Note: the PDK is modified. The flow below ran on IHP SG13G2 with a modified .lib file, in which the cells' delays, pin capacitances and power were randomly rescaled. The results are therefore not those of the original IHP SG13G2. The other PDK files (.lef, .gds, wire RC) are unchanged.

[config.mk]
export PLATFORM = ihp-sg13g2
export DESIGN_NAME = alu_fib_driver
export DESIGN_NICKNAME = d
export VERILOG_FILES = /design/src/rtl/alu_fib_driver.sv
export SDC_FILE = /design/constraint.sdc
export NUM_CORES = 1
export LEC_CHECK = 0
export BUFFER_PORTS_ARGS = -buffer_cell sg13g2_buf_2
export CAP_MARGIN = 20
export CORE_ASPECT_RATIO = 1.75
export CORE_MARGIN = 20
export CORE_UTILIZATION = 50
export DETAILED_ROUTE_END_ITERATION = 8
export GPL_ROUTABILITY_DRIVEN = 0
export LIB_FILES = /design/modified/sg13g2_stdcell_typ_1p20V_25C.lib
export PLACE_DENSITY_LB_ADDON = 0.12
export SYNTH_ARGS = -nofsm -noshare
export SYNTH_HDL_FRONTEND = slang
export SYNTH_SLANG_ARGS = --single-unit
[constraint.sdc]
create_clock -name clk -period 5.2 [get_ports clk]
set_input_delay 0.52 -clock clk [delete_from_list [all_inputs] [get_ports clk]]
set_output_delay 0.52 -clock clk [all_outputs]
set_load 0.1 [all_outputs]
[src/rtl/alu_fib_driver.sv]
// Fibonacci sequencer acting as sole master of a registered add ALU.
// Emits seeds, then one ALU sum per (1+ALU_LAT) cycles, stopping on term limit or ALU flag.
module alu_fib_driver #(
  parameter int W       = 6,
  parameter int N_TERMS = 16,
  parameter int ALU_LAT = 1,
  parameter int IDXW    = 5
) (
  input  logic            clk,
  input  logic            rst_n,
  input  logic            start,
  input  logic [W-1:0]    init0,
  input  logic [W-1:0]    init1,
  output logic            busy,
  output logic [2:0]      alu_s,
  output logic [W-1:0]    alu_a,
  output logic [W-1:0]    alu_b,
  input  logic [W-1:0]    alu_result,
  input  logic [1:0]      alu_f,
  output logic            out_valid,
  output logic [W-1:0]    out_data,
  output logic [IDXW-1:0] out_idx,
  output logic            done,
  output logic            ovf,
  output logic            err
);

  typedef enum logic [2:0] {IDLE, EMIT1, ISSUE, RESP, DONE} state_t;

  localparam logic [1:0]    CNT_LOAD = 2'(ALU_LAT - 1);
  localparam logic [IDXW:0] LAST_IDX = (IDXW + 1)'(N_TERMS - 1);

  state_t          state, state_n;
  logic [W-1:0]    a, b, a_n, b_n;
  logic [W-1:0]    alu_a_n, alu_b_n, out_data_n;
  logic [IDXW-1:0] out_idx_n;
  logic [IDXW:0]   idx_inc;
  logic [1:0]      cnt, cnt_n;
  logic            out_valid_n, done_n, ovf_n, err_n;

  assign alu_s   = 3'b000;
  assign busy    = (state != IDLE);
  assign idx_inc = {1'b0, out_idx} + (IDXW + 1)'(1);

  always_ff @(posedge clk or negedge rst_n) begin
    if (!rst_n) begin
      state     <= IDLE;
      a         <= '0;
      b         <= '0;
      cnt       <= '0;
      alu_a     <= '0;
      alu_b     <= '0;
      out_valid <= 1'b0;
      out_data  <= '0;
      out_idx   <= '0;
      done      <= 1'b0;
      ovf       <= 1'b0;
      err       <= 1'b0;
    end else begin
      state     <= state_n;
      a         <= a_n;
      b         <= b_n;
      cnt       <= cnt_n;
      alu_a     <= alu_a_n;
      alu_b     <= alu_b_n;
      out_valid <= out_valid_n;
      out_data  <= out_data_n;
      out_idx   <= out_idx_n;
      done      <= done_n;
      ovf       <= ovf_n;
      err       <= err_n;
    end
  end

  always_comb begin
    state_n     = state;
    a_n         = a;
    b_n         = b;
    cnt_n       = cnt;
    alu_a_n     = alu_a;
    alu_b_n     = alu_b;
    out_valid_n = 1'b0;
    out_data_n  = out_data;
    out_idx_n   = out_idx;
    done_n      = 1'b0;
    ovf_n       = ovf;
    err_n       = err;
    case (state)
      IDLE: begin
        if (start) begin
          a_n         = init0;
          b_n         = init1;
          ovf_n       = 1'b0;
          err_n       = 1'b0;
          out_valid_n = 1'b1;
          out_data_n  = init0;
          out_idx_n   = '0;
          state_n     = EMIT1;
        end
      end
      EMIT1: begin
        out_valid_n = 1'b1;
        out_data_n  = b;
        out_idx_n   = IDXW'(1);
        if (N_TERMS == 2) begin
          done_n  = 1'b1;
          state_n = DONE;
        end else begin
          alu_a_n = a;
          alu_b_n = b;
          state_n = ISSUE;
        end
      end
      ISSUE: begin
        cnt_n   = CNT_LOAD;
        state_n = RESP;
      end
      RESP: begin
        if (cnt != 2'd0) begin
          cnt_n = cnt - 2'd1;
        end else begin
          case (alu_f)
            2'b01: begin
              ovf_n   = 1'b1;
              done_n  = 1'b1;
              state_n = DONE;
            end
            2'b10: begin
              err_n   = 1'b1;
              done_n  = 1'b1;
              state_n = DONE;
            end
            default: begin
              // done is raised together with the final strobe so it is visible while in DONE
              out_valid_n = 1'b1;
              out_data_n  = alu_result;
              out_idx_n   = idx_inc[IDXW-1:0];
              a_n         = b;
              b_n         = alu_result;
              alu_a_n     = b;
              alu_b_n     = alu_result;
              if (idx_inc == LAST_IDX) begin
                done_n  = 1'b1;
                state_n = DONE;
              end else begin
                state_n = ISSUE;
              end
            end
          endcase
        end
      end
      DONE:    state_n = IDLE;
      default: state_n = IDLE;
    endcase
  end

endmodule

[ihp-sg13g2_excerpts/config.mk]
# Excerpt of ihp-sg13g2/config.mk
# The design's config.mk overrides what is set with ?=.
export DONT_USE_CELLS += \
sg13g2_lgcp_1 \
sg13g2_sighold \
sg13g2_slgcp_1 \
sg13g2_dfrbp_2
export IO_PLACER_V ?= Metal2
export IO_PLACER_H ?= Metal3
export MIN_ROUTING_LAYER    ?= Metal2
export MAX_ROUTING_LAYER    ?= Metal5
[ihp-sg13g2_excerpts/tech.lef]
# Excerpt of ihp-sg13g2/lef/sg13g2_tech.lef
LAYER Metal2
  TYPE ROUTING ;
  DIRECTION VERTICAL ;
  PITCH 0.48 ;
  WIDTH 0.20 ;
END Metal2
LAYER Metal3
  TYPE ROUTING ;
  DIRECTION HORIZONTAL ;
  PITCH 0.42 ;
  WIDTH 0.20 ;
END Metal3
LAYER Metal4
  TYPE ROUTING ;
  DIRECTION VERTICAL ;
  PITCH 0.48 ;
  WIDTH 0.20 ;
END Metal4
LAYER Metal5
  TYPE ROUTING ;
  DIRECTION HORIZONTAL ;
  PITCH 0.42 ;
  WIDTH 0.20 ;
END Metal5
# Excerpt of ihp-sg13g2/lef/sg13g2_stdcell.lef
SITE CoreSite
  CLASS CORE ;
  SIZE 0.48 BY 3.78 ;
END CoreSite
[ihp-sg13g2_excerpts/setRC.tcl]
# Excerpt of ihp-sg13g2/setRC.tcl
# kohm/um and pF/um, for estimates until the routed wires are extracted.
set_layer_rc -layer Metal2 -resistance 2.53519E-03 -capacitance 1.69121E-04
set_layer_rc -layer Metal3 -resistance 1.54329E-03 -capacitance 1.82832E-04
set_layer_rc -layer Metal4 -resistance 6.31424E-04 -capacitance 1.66454E-04
set_layer_rc -layer Metal5 -resistance 6.84051E-04 -capacitance 8.57431E-05
set_wire_rc -signal -resistance 2.07259E-03 -capacitance 1.73072E-04
set_wire_rc -clock -resistance 2.48603E-03 -capacitance 1.44812E-04
[ihp-sg13g2_excerpts/modified/cells.lib]
/* modified .lib (not the original values) */
/* Excerpt of the modified library that the flow read. It holds, for a selection of cell families,
   the type with the most instances after synthesis. It also covers part of the worst setup path
   after layout. Some of that path's arcs have their delay table, with only the index points near
   the path's slews and loads. Of an arc's conditions, only those that set its delay on the path are
   kept. Further tables are examples, with their first few index points only. Everything else is
   left out. */
/* /design/modified/sg13g2_stdcell_typ_1p20V_25C.lib (modified) */
library (sg13g2_stdcell_typ_1p20V_25C) {
  delay_model : table_lookup;
  capacitive_load_unit (1,pf);
  leakage_power_unit : "1pW";
  time_unit : "1ns";
  voltage_unit : "1V";
  input_threshold_pct_fall : 50;
  input_threshold_pct_rise : 50;
  nom_voltage : 1.2;
  output_threshold_pct_fall : 50;
  output_threshold_pct_rise : 50;
  slew_lower_threshold_pct_fall : 20;
  slew_lower_threshold_pct_rise : 20;
  slew_upper_threshold_pct_fall : 80;
  slew_upper_threshold_pct_rise : 80;
  power_lut_template (POWER_7x7ds1) {
    variable_1 : input_transition_time;
    variable_2 : total_output_net_capacitance;
  }
  lu_table_template (TIMING_DELAY_7x7ds1) {
    variable_1 : input_net_transition;
    variable_2 : total_output_net_capacitance;
  }
  power_lut_template (passive_POWER_7x1ds1) {
    variable_1 : input_transition_time;
  }
  cell (sg13g2_a21oi_1) {
    area : 9.072;
    cell_leakage_power : 77.8444;
    pin (Y) {
      direction : "output";
      function : "!((A1*A2)+B1)";
      max_capacitance : 0.3;
      timing () {
        related_pin : "A1";
        timing_sense : negative_unate;
        timing_type : combinational;
        cell_rise (TIMING_DELAY_7x7ds1) {
          index_1 ("0.0186, 0.0966");
          index_2 ("0.001, 0.0234");
          values ( \
            "0.0928822, 0.353832", \
            "0.143843, 0.418101" \
          );
        }
      }
      internal_power () {
        related_pin : "B1";
        rise_power (POWER_7x7ds1) {
          index_1 ("0.0186, 0.0966, 0.174");
          index_2 ("0.001, 0.0234");
          values ( \
            "0.00242526, 0.00290915", \
            "0.00236097, 0.00264001", \
            "0.00252751, 0.00255723" \
          );
        }
      }
    }
    pin (A1) {
      direction : "input";
      capacitance : 0.00349615;
      rise_capacitance : 0.00346367;
      fall_capacitance : 0.00352863;
    }
    pin (A2) {
      direction : "input";
      capacitance : 0.00353741;
      rise_capacitance : 0.00359115;
      fall_capacitance : 0.00348367;
    }
    pin (B1) {
      direction : "input";
      capacitance : 0.00333882;
      rise_capacitance : 0.00342061;
      fall_capacitance : 0.00325704;
    }
  }
  cell (sg13g2_and2_1) {
    area : 9.072;
    cell_leakage_power : 67.4289;
    pin (X) {
      direction : "output";
      function : "(A*B)";
      max_capacitance : 0.3;
      timing () {
        related_pin : "A";
        timing_sense : positive_unate;
        timing_type : combinational;
        cell_rise (TIMING_DELAY_7x7ds1) {
          index_1 ("0.0186, 0.0966, 0.174");
          index_2 ("0.001, 0.0234, 0.039");
          values ( \
            "0.127954, 0.260708, 0.345055", \
            "0.19008, 0.324713, 0.408913", \
            "0.230849, 0.367076, 0.451713" \
          );
        }
      }
    }
    pin (A) {
      direction : "input";
      capacitance : 0.00256799;
      rise_capacitance : 0.00256981;
      fall_capacitance : 0.00256615;
    }
    pin (B) {
      direction : "input";
      capacitance : 0.00256148;
      rise_capacitance : 0.00261539;
      fall_capacitance : 0.00250757;
    }
  }
  cell (sg13g2_buf_1) {
    area : 7.2576;
    cell_leakage_power : 50.7458;
    pin (X) {
      direction : "output";
      function : "A";
      max_capacitance : 0.3;
      timing () {
        related_pin : "A";
        timing_sense : positive_unate;
        timing_type : combinational;
        cell_rise (TIMING_DELAY_7x7ds1) {
          index_1 ("0.174, 0.3294");
          index_2 ("0.039, 0.0648");
          values ( \
            "0.342949, 0.458046", \
            "0.393898, 0.508475" \
          );
        }
      }
    }
    pin (A) {
      direction : "input";
      capacitance : 0.00282924;
      rise_capacitance : 0.00286591;
      fall_capacitance : 0.00279256;
    }
  }
  cell (sg13g2_dfrbpq_1) {
    area : 48.9888;
    cell_leakage_power : 342.046;
    pin (Q) {
      direction : "output";
      function : "IQ";
      max_capacitance : 0.3;
      timing () {
        related_pin : "CLK";
        timing_sense : non_unate;
        timing_type : rising_edge;
        cell_rise (TIMING_DELAY_7x7ds1) {
          index_1 ("0.0186, 0.0966");
          index_2 ("0.0234, 0.039, 0.0648");
          values ( \
            "0.376645, 0.450282, 0.572461", \
            "0.441493, 0.515328, 0.636898" \
          );
        }
      }
    }
    pin (CLK) {
      direction : "input";
      capacitance : 0.00373907;
      rise_capacitance : 0.00400862;
      fall_capacitance : 0.00342459;
      internal_power () {
        rise_power (passive_POWER_7x1ds1) {
          index_1 ("0.0186, 0.0966");
          values ( \
            "0.010384, 0.0100209" \
          );
        }
      }
    }
    pin (D) {
      direction : "input";
      capacitance : 0.00191649;
      rise_capacitance : 0.00190287;
      fall_capacitance : 0.00193012;
    }
    pin (RESET_B) {
      direction : "input";
      capacitance : 0.00686699;
      rise_capacitance : 0.0068804;
      fall_capacitance : 0.00685581;
    }
    ff (IQ,IQN) {
      clear : "RESET_B'";
      clocked_on : "CLK";
      next_state : "D";
    }
  }
  cell (sg13g2_inv_1) {
    area : 5.4432;
    cell_leakage_power : 59.853;
    pin (Y) {
      direction : "output";
      function : "!(A)";
      max_capacitance : 0.3;
      timing () {
        related_pin : "A";
        timing_sense : negative_unate;
        timing_type : combinational;
        cell_rise (TIMING_DELAY_7x7ds1) {
          index_1 ("0.0186, 0.0966, 0.174");
          index_2 ("0.001, 0.0234, 0.039");
          values ( \
            "0.0388673, 0.160455, 0.242179", \
            "0.0752851, 0.240746, 0.325726", \
            "0.0934781, 0.304347, 0.399238" \
          );
        }
      }
    }
    pin (A) {
      direction : "input";
      capacitance : 0.00378503;
      rise_capacitance : 0.00385334;
      fall_capacitance : 0.00371674;
    }
  }
  cell (sg13g2_mux2_1) {
    area : 18.144;
    cell_leakage_power : 108.389;
    pin (X) {
      direction : "output";
      function : "(!S*A0)+(S*A1)";
      max_capacitance : 0.3;
      timing () {
        related_pin : "S";
        timing_sense : positive_unate;
        timing_type : combinational;
        when : "(!A0 * A1)";
        cell_fall (TIMING_DELAY_7x7ds1) {
          index_1 ("0.174, 0.3294");
          index_2 ("0.001, 0.0234");
          values ( \
            "0.189612, 0.269197", \
            "0.229417, 0.312991" \
          );
        }
      }
      internal_power () {
        related_pin : "S";
        rise_power (POWER_7x7ds1) {
          index_1 ("0.0186, 0.0966, 0.174");
          index_2 ("0.001, 0.0234");
          values ( \
            "0.0103475, 0.0107814", \
            "0.0102434, 0.0106553", \
            "0.0102078, 0.010539" \
          );
        }
      }
    }
    pin (A0) {
      direction : "input";
      capacitance : 0.00344788;
      rise_capacitance : 0.00350053;
      fall_capacitance : 0.00339522;
    }
    pin (A1) {
      direction : "input";
      capacitance : 0.00357692;
      rise_capacitance : 0.00362936;
      fall_capacitance : 0.00352448;
    }
    pin (S) {
      direction : "input";
      capacitance : 0.00626238;
      rise_capacitance : 0.00631977;
      fall_capacitance : 0.006205;
    }
  }
  cell (sg13g2_nand2_1) {
    area : 7.2576;
    cell_leakage_power : 76.3709;
    pin (Y) {
      direction : "output";
      function : "!(A*B)";
      max_capacitance : 0.3;
    }
    pin (A) {
      direction : "input";
      capacitance : 0.00323224;
      rise_capacitance : 0.00327896;
      fall_capacitance : 0.00318553;
    }
    pin (B) {
      direction : "input";
      capacitance : 0.00333549;
      rise_capacitance : 0.00346755;
      fall_capacitance : 0.00320342;
    }
  }
  cell (sg13g2_nand3b_1) {
    area : 12.7008;
    pin (Y) {
      direction : "output";
      function : "!(!A_N*B*C)";
      max_capacitance : 0.3;
      timing () {
        related_pin : "C";
        timing_sense : negative_unate;
        timing_type : combinational;
        cell_fall (TIMING_DELAY_7x7ds1) {
          index_1 ("0.174, 0.3294");
          index_2 ("0.001, 0.0234, 0.039");
          values ( \
            "0.152895, 0.379542, 0.521945", \
            "0.187878, 0.446813, 0.5973" \
          );
        }
      }
    }
    pin (A_N) {
      direction : "input";
      capacitance : 0.00248927;
      rise_capacitance : 0.00252282;
      fall_capacitance : 0.0024557;
    }
    pin (B) {
      direction : "input";
      capacitance : 0.00332986;
      rise_capacitance : 0.00344824;
      fall_capacitance : 0.00321147;
    }
    pin (C) {
      direction : "input";
      capacitance : 0.00334862;
      rise_capacitance : 0.00348449;
      fall_capacitance : 0.00321275;
    }
  }
  cell (sg13g2_nor2_1) {
    area : 7.2576;
    cell_leakage_power : 79.6066;
    pin (Y) {
      direction : "output";
      function : "!(A+B)";
      max_capacitance : 0.3;
      timing () {
        related_pin : "A";
        timing_sense : negative_unate;
        timing_type : combinational;
        cell_rise (TIMING_DELAY_7x7ds1) {
          index_1 ("0.0186, 0.0966, 0.174");
          index_2 ("0.001, 0.0234, 0.039");
          values ( \
            "0.0457232, 0.18848, 0.286339", \
            "0.0715156, 0.222404, 0.320592", \
            "0.0855301, 0.252004, 0.351444" \
          );
        }
      }
    }
    pin (A) {
      direction : "input";
      capacitance : 0.00380085;
      rise_capacitance : 0.00376523;
      fall_capacitance : 0.00383647;
    }
    pin (B) {
      direction : "input";
      capacitance : 0.00364882;
      rise_capacitance : 0.00374096;
      fall_capacitance : 0.00355668;
    }
  }
  cell (sg13g2_o21ai_1) {
    area : 9.072;
    cell_leakage_power : 111.443;
    pin (Y) {
      direction : "output";
      function : "!((A1+A2)*B1)";
      max_capacitance : 0.3;
      timing () {
        related_pin : "A1";
        timing_sense : negative_unate;
        timing_type : combinational;
        cell_rise (TIMING_DELAY_7x7ds1) {
          index_1 ("0.0186, 0.0966, 0.174");
          index_2 ("0.001, 0.0234, 0.039");
          values ( \
            "0.0888992, 0.297424, 0.440209", \
            "0.126813, 0.340523, 0.483684", \
            "0.151466, 0.377407, 0.521093" \
          );
        }
      }
    }
    pin (A1) {
      direction : "input";
      capacitance : 0.00367499;
      rise_capacitance : 0.00377596;
      fall_capacitance : 0.00357402;
    }
    pin (A2) {
      direction : "input";
      capacitance : 0.00364125;
      rise_capacitance : 0.00384502;
      fall_capacitance : 0.00343749;
    }
    pin (B1) {
      direction : "input";
      capacitance : 0.0034985;
      rise_capacitance : 0.00359659;
      fall_capacitance : 0.00340041;
    }
  }
  cell (sg13g2_or2_1) {
    area : 9.072;
    cell_leakage_power : 108.001;
    pin (X) {
      direction : "output";
      function : "(A+B)";
      max_capacitance : 0.3;
      timing () {
        related_pin : "A";
        timing_sense : positive_unate;
        timing_type : combinational;
        cell_rise (TIMING_DELAY_7x7ds1) {
          index_1 ("0.0186, 0.0966");
          index_2 ("0.001, 0.0234");
          values ( \
            "0.074404, 0.16149", \
            "0.12346, 0.211237" \
          );
        }
      }
    }
    pin (A) {
      direction : "input";
      capacitance : 0.00291312;
      rise_capacitance : 0.00290197;
      fall_capacitance : 0.00292426;
    }
    pin (B) {
      direction : "input";
      capacitance : 0.0027106;
      rise_capacitance : 0.00277177;
      fall_capacitance : 0.00264942;
    }
  }
  cell (sg13g2_tielo) {
    area : 7.2576;
    cell_leakage_power : 48.0138;
    pin (L_LO) {
      direction : "output";
      function : "0";
    }
  }
  cell (sg13g2_xnor2_1) {
    area : 14.5152;
    cell_leakage_power : 126.599;
    pin (Y) {
      direction : "output";
      function : "!(A^B)";
      max_capacitance : 0.3;
      timing () {
        related_pin : "A";
        timing_sense : non_unate;
        timing_type : combinational;
        cell_rise (TIMING_DELAY_7x7ds1) {
          index_1 ("0.0186, 0.0966");
          index_2 ("0.001, 0.0234, 0.039");
          values ( \
            "0.0636434, 0.218106, 0.323326", \
            "0.0958672, 0.255742, 0.361388" \
          );
        }
      }
    }
    pin (A) {
      direction : "input";
      capacitance : 0.00601532;
      rise_capacitance : 0.00605083;
      fall_capacitance : 0.0059798;
    }
    pin (B) {
      direction : "input";
      capacitance : 0.00544449;
      rise_capacitance : 0.00546728;
      fall_capacitance : 0.0054217;
    }
  }
}
Results with the modified .lib:
After elaboration in Yosys (flattened, before gate mapping)
Index checks and enable logic that the tools add are counted.
{"block": "word_totals", "register_bits": 44, "input_bits": 23}
{"block": "classes", "add_sub_neg": 2, "n_eq_ne": 12, "muxes": 37, "n_reduce_logical": 15}
{"cell": "case mux 6 bit (2 select lines)", "count": 4}
{"cell": "two-way mux 6 bit", "count": 6}
{"cell": "case mux 6 bit (3 select lines)", "count": 1}
{"cell": "AND reduction 4 bit", "count": 4}
{"cell": "two-way mux 5 bit", "count": 3}
{"cell": "case mux 5 bit (3 select lines)", "count": 1}
{"cell": "two-way mux 1 bit", "count": 12}
{"cell": "two-way mux 3 bit", "count": 4}
{"cell": "inequality test 2 bit, second input constant", "count": 6}
{"cell": "case mux 3 bit (4 select lines)", "count": 1}
{"cell": "nonzero test 2 bit", "count": 4}
{"cell": "adder 5 x 1 -> 6 bit, second input constant", "count": 1}
{"cell": "equality test 3 x 2 -> 1 bit, second input constant", "count": 2}
{"cell": "equality test 6 x 4 -> 1 bit, second input constant", "count": 1}
{"cell": "nonzero test 3 bit", "count": 2}
{"cell": "case mux 1 bit (2 select lines)", "count": 2}
{"cell": "case mux 2 bit (2 select lines)", "count": 1}
{"cell": "AND reduction 2 bit", "count": 2}
{"cell": "equality test 3 x 1 -> 1 bit, second input constant", "count": 1}
{"cell": "zero test 3 bit", "count": 1}
{"cell": "case mux 1 bit (3 select lines)", "count": 1}
{"cell": "AND reduction 3 bit", "count": 1}
{"cell": "equality test 2 x 1 -> 1 bit, second input constant", "count": 1}
{"cell": "equality test 2 bit, second input constant", "count": 1}
{"cell": "other kinds (3)", "count": 3}

Logic depth before layout (Yosys ltp)
{"block": "depth", "word_depth": 6, "depth_mapped": 7, "mapped_depth_nobuf": 4}

Least setup slack after synthesis
No wires, ideal clock.
{"block": "synth_path", "path_type": "register to register", "startpoint": "reg out_idx[0]", "endpoint": "reg out_idx[4]", "setup_ns": 0.236, "arrival_time_ns": 1.891, "path_slack_ns": 3.073, "stages_incl_launch_ff": 5, "n_path_buf": 0, "synth_period_minus_slack_ns": 2.127, "path_cell_list": "dfrbpq_1 -> nand3_1 -> or2_1 -> a221oi_1 -> o21ai_1"}
{"block": "synth_via", "elab_chain_cells": 4}
{"element": "start: declaration", "line_no": "22", "text": "output logic [IDXW-1:0] out_idx,"}
{"element": "start signal: assignment", "line_no": "68", "text": "out_idx <= out_idx_n;"}
{"element": "adder 5 x 1 -> 6 bit", "line_no": "43", "text": "assign idx_inc = {1'b0, out_idx} + (IDXW + 1)'(1);"}
{"element": "two-way mux 5 bit", "line_no": "122", "text": "case (alu_f)"}
{"element": "two-way mux 5 bit", "line_no": "119", "text": "if (cnt != 2'd0) begin"}
{"element": "case mux 5 bit (3 select lines)", "line_no": "88", "text": "case (state)"}
Every way passes these cells. The select of a mux whose other input is x is not followed.
A chain may end at the register's enable or synchronous reset.

Final worst setup path
{"block": "layout_path", "startpoint": "reg state[1]", "endpoint": "reg alu_a[4]"}
{"block": "layout_via", "elab_chain_cells": 3, "word_cells_on_any_way": 7, "cone_classes": "eq/ne: 4; mux: 1; reduce/logical: 2"}
{"element": "start: declaration", "line_no": "33", "text": "state_t state, state_n;"}
{"element": "start signal: assignment", "line_no": "60", "text": "state <= state_n;"}
{"element": "equality test 3 x 2 -> 1 bit / equality test 3 x 1 -> 1 bit (equally long branches)", "line_no": "88"}
{"element": "inequality test 2 bit (no source line) / nonzero test 2 bit (equally long branches)"}
{"element": "AND reduction 3 bit (no source line)"}
{"element": "end signal: assignment", "line_no": "64", "text": "alu_a <= alu_a_n;"}
{"element": "end: declaration", "line_no": "16", "text": "output logic [W-1:0] alu_a,"}
Parallel ways exist; a longest one is shown, timed or not.

Use of the excerpt's cells after synthesis
{"lib_cell": "mux2_1", "count": 47, "area_um2": 852.8}
{"lib_cell": "dfrbpq_1", "count": 44, "area_um2": 2155.5}
{"lib_cell": "a21oi_1", "count": 18, "area_um2": 163.3}
{"lib_cell": "o21ai_1", "count": 13, "area_um2": 117.9}
{"lib_cell": "and2_1", "count": 10, "area_um2": 90.7}
{"lib_cell": "nand2_1", "count": 9, "area_um2": 65.3}
{"lib_cell": "inv_1", "count": 8, "area_um2": 43.5}
{"lib_cell": "nor2_1", "count": 7, "area_um2": 50.8}
{"lib_cell": "buf_1", "count": 6, "area_um2": 43.5}
{"lib_cell": "or2_1", "count": 4, "area_um2": 36.3}
{"lib_cell": "xnor2_1", "count": 1, "area_um2": 14.5}
{"lib_cell": "nand3b_1", "count": 1, "area_um2": 12.7}
{"lib_cell": "tielo", "count": 1, "area_um2": 7.3}
{"lib_cell": "other types (17)", "count": 41, "area_um2": 540.5}
{"lib_cell": "all cells", "count": 210, "area_um2": 4194.7}

Slew, load and delay along the final worst setup path
Loads are pin plus wire capacitance. Wire resistance can move a delay away from a plain table lookup.
{"block": "layout_path_start", "path_type": "register to register", "launch_clk_at_ns": 0.4192}
{"lib_cell": "dfrbpq_1", "pins": "CLK to Q", "edges": "rise to rise", "input_wire_delay_ns": 0.0000, "input_slew_ns": 0.0830, "output_load_pF": 0.0286, "cell_delay_ns": 0.4544, "out_arrival_ns": 0.8736}
{"lib_cell": "buf_1", "pins": "A to X", "edges": "rise to rise", "input_wire_delay_ns": 0.0004, "input_slew_ns": 0.2066, "output_load_pF": 0.0461, "cell_delay_ns": 0.3849, "out_arrival_ns": 1.2589}
{"lib_cell": "nand3b_1", "pins": "C to Y", "edges": "rise to fall", "input_wire_delay_ns": 0.0005, "input_slew_ns": 0.3087, "output_load_pF": 0.0355, "cell_delay_ns": 0.5531, "out_arrival_ns": 1.8126}
{"lib_cell": "buf_1", "pins": "A to X", "edges": "fall to fall", "input_wire_delay_ns": 0.0001, "input_slew_ns": 0.4879, "output_load_pF": 0.0509, "cell_delay_ns": 0.4436, "out_arrival_ns": 2.2563}
{"lib_cell": "buf_1", "pins": "A to X", "edges": "fall to fall", "input_wire_delay_ns": 0.0012, "input_slew_ns": 0.2637, "output_load_pF": 0.0525, "cell_delay_ns": 0.3940, "out_arrival_ns": 2.6516}
{"lib_cell": "mux2_1", "pins": "S to X", "edges": "fall to fall", "input_wire_delay_ns": 0.0002, "input_slew_ns": 0.2685, "output_load_pF": 0.0077, "cell_delay_ns": 0.2382, "out_arrival_ns": 2.8900}
{"lib_cell": "mux2_1", "pins": "A0 to X", "edges": "fall to fall", "input_wire_delay_ns": 0.0001, "input_slew_ns": 0.0582, "output_load_pF": 0.0039, "cell_delay_ns": 0.1450, "out_arrival_ns": 3.0351}
{"block": "layout_capture", "arrival_time_ns": 3.0351, "t_required_ns": 5.4355, "path_slack_ns": 2.4004}

Results with the modified .lib:
==> metrics.txt <==
status finished, final reports clean; final wirelength 7.34 mm; Hold Vio Cnt, Final 0; GRT Resource Usage Total 0.0619; Starting DRT DRC Count 85; Die ar. between 15000 and 20000 sq um; wire per inst 26.3 um; share of layout cells above drive strength 1 0.247; final-report max-slew violation count 0; Mean Syn Cell Area approximately 20 sq um; Die X 109 um; DR WL Metal3 between 2 and 3 mm; combinational share of power 0.515; Clk Latency, worst-skew pair around 0.42 ns; drt pass-1 iters 4; FF-to-FF path depth 6; Via density around 6.2; vias in the first global route between 1500 and 2000; final cell count without fillers 279; overall die height roughly 160 um; sequential cell area fraction in the yosys report 0.514; top-count cell post-synth mux2_1; largest net degree at the start of global routing 9; critical-path maximum fanout 8; TritonCTS buffer count 9; switching share of power 0.416; Fillers 433; Startpoint Class register; Worst Max-Slew Pin Slew 0.488 ns; Detail Route Antenna Nets 0; tap cells 0; hold depth 2; post-synth top area cell dfrbpq_1; clock transition at the registers of the reported paths ~0.08 ns; dpl cells ~270; cell area after synthesis roughly 4200 sq um; synth cell count leaders mux2_1 (47), dfrbpq_1 (44), a21oi_1 (18); Setup CP Type reg -> reg; I/O Buffers 50; element type at the critical path end register; Layout Skew slightly above 0.004 ns; CTS H-tree depth 3; total power density per cell area 369 nW/um^2; worst min-delay path class in -> reg; hpwl dp a little over 6 mm; Setup Buffers After CTS 0; smallest hold slack approximately 0.46 ns; Area Growth Syn to Fin 13.8%; final instance area 4770 sq um; gr ovfl total 0; Metal2 Wirelength 4.16 mm; Metal4 WL between 200 and 300 um; ranking of synthesized cells by area dfrbpq_1 (51%), mux2_1 (20%), a21oi_1 (3.9%), o21ai_1 (2.8%), mux2_2 (2.4%); Cell Rows 31; Worst IR Drop VDD roughly 3600 uV; Core ar. just over 8000 sq um; Clock Power Share 0.088; Area after DPL 4620 sq um; Final setup violation count 0; nets 300; highest clock rate approximately 0.36 GHz; clock buffer depth 2; max-fanout violation count 0; sequential share of power 0.397; CP required about 5.4 ns; unrepaired setup endpoints after global routing no; crit path DAT between 3 and 4 ns; post-layout min period 2.80 ns; Root Buffer buf_4; P_leak approximately 180 nW; initial core utilization 0.522; Yosys top cell area share 0.514; Max transition margin 0.805; CTS sink count 44; cells after synthesis 210; YS warnings 1; maxcap violations 0; FF-to-FF setup slack about 2.4 ns; via count 1718; Antenna Cells 0; synthesis-stage register bit count 44; internal power about 1.0 mW; CTS tree done; Resize count post-CTS 0; IO Pins 54; global-route wire length before repair roughly 12 mm; Synth cell types 30; drt drc 0; setup TNS 0 ns; net switching power between 0.7 and 0.8 mW; Main synth FF type dfrbpq_1; post-cts hold buffer count 0; antenna violations before repair 0; final period utilization 0.538; Top Layer Used Metal4
[power groups by stage]
stage / combinational [mW] / clock (mW) / sequential (mW)
floorplan: 0.471 / 0 / 1.01
global placement: 0.908 / 0 / 0.709
detailed placement: 0.913 / 0 / 0.712
CTS: 0.916 / 0.160 / 0.702
global route: 0.959 / 0.172 / 0.715
finish: 0.906 / 0.155 / 0.699
[worst paths after layout]
| check | startpoint | to |
|---|---|---|
| hold / removal | start | err |
| max in group asynchronous | rst_n | alu_a[1] |
| min in group asynchronous | rst_n | out_idx[3] |
| setup reg to reg | state[1] | alu_a[4] |
| setup / recovery | state[1] | alu_a[4] |
| hold reg to reg | alu_a[1] | alu_a[1] |
[worst max-delay path, cell delays in order, from the launching register on]
cell and delay [ns]:
dfrbpq_1 0.45, buf_1 0.38, nand3b_1 0.55, buf_1 0.44
buf_1 0.39, mux2_1 0.24, mux2_1 0.14
[layer usage]
metal | track usage | vias to the layer above
Metal2 | 0.176 | 767
Metal5 | 0 | -
Metal1 | - | 904
Metal4 | 0 | 0
Metal3 | 0.0843 | 47
[sequential cells by signal, indices dropped and copies added, names as in the netlist, 2 cells and up]
signal,cells
a,6
alu_b,6
state,3
alu_a,6
out_idx,5
out_data,6
cnt,2
b,6
[metrics by stage]
| step | total power, mW | utilization | setup slack, ns |
|---|---|---|---|
| after global routing | 1.85 | 0.594 | 2.16 |
| after detailed placement | 1.62 | 0.575 | 2.36 |
| after global placement | 1.62 | 0.575 | 2.34 |
| after CTS | 1.78 | 0.594 | 2.31 |
| after floorplan | 1.48 | - | 3.07 |
| final | 1.76 | 0.594 | 2.40 |
[kinds of logic after synthesis]
| family | count (synthesis) | share of synthesized area |
|---|---|---|
| mux | 52 | 0.227 |
| flops | 44 | 0.514 |
| other cells | 1 | 0.00173 |
| buf+inv | 23 | 0.0532 |
| xor+xnor | 1 | 0.00346 |
| compound gates | 41 | 0.0973 |
| simple gates | 48 | 0.103 |
[layout by cell type (no fill, tap or decap), types with 2 or more instances in the layout]
cell / count
nand4_1: 2
buf_2: 50
mux2_2: 5
buf_4: 9
a21oi_2: 2
nand2b_1: 2
nor2_1: 7
a221oi_1: 2
nand3_1: 4
tielo: 3
nand2_1: 9
and2_1: 10
a21oi_1: 18
a22oi_1: 4
inv_1: 12
dfrbpq_1: 44
o21ai_1: 13
mux2_1: 47
buf_1: 18
nor3_1: 2
nor2b_1: 4
or2_1: 4
a21o_1: 2
[layout make-up]
class	count	area [sq um]	area share
Inverter	9	50.8	0.0106
Tie cell	3	21.8	0.00456
Clock buffer	9	131	0.0274
Clock inverter	4	21.8	0.00456
Sequential cell	44	2160	0.452
Timing Repair Buffer	68	584	0.122
Multi-Input combinational cell	142	1810	0.379
No activity file was read; power rests on OpenSTA's default activity.
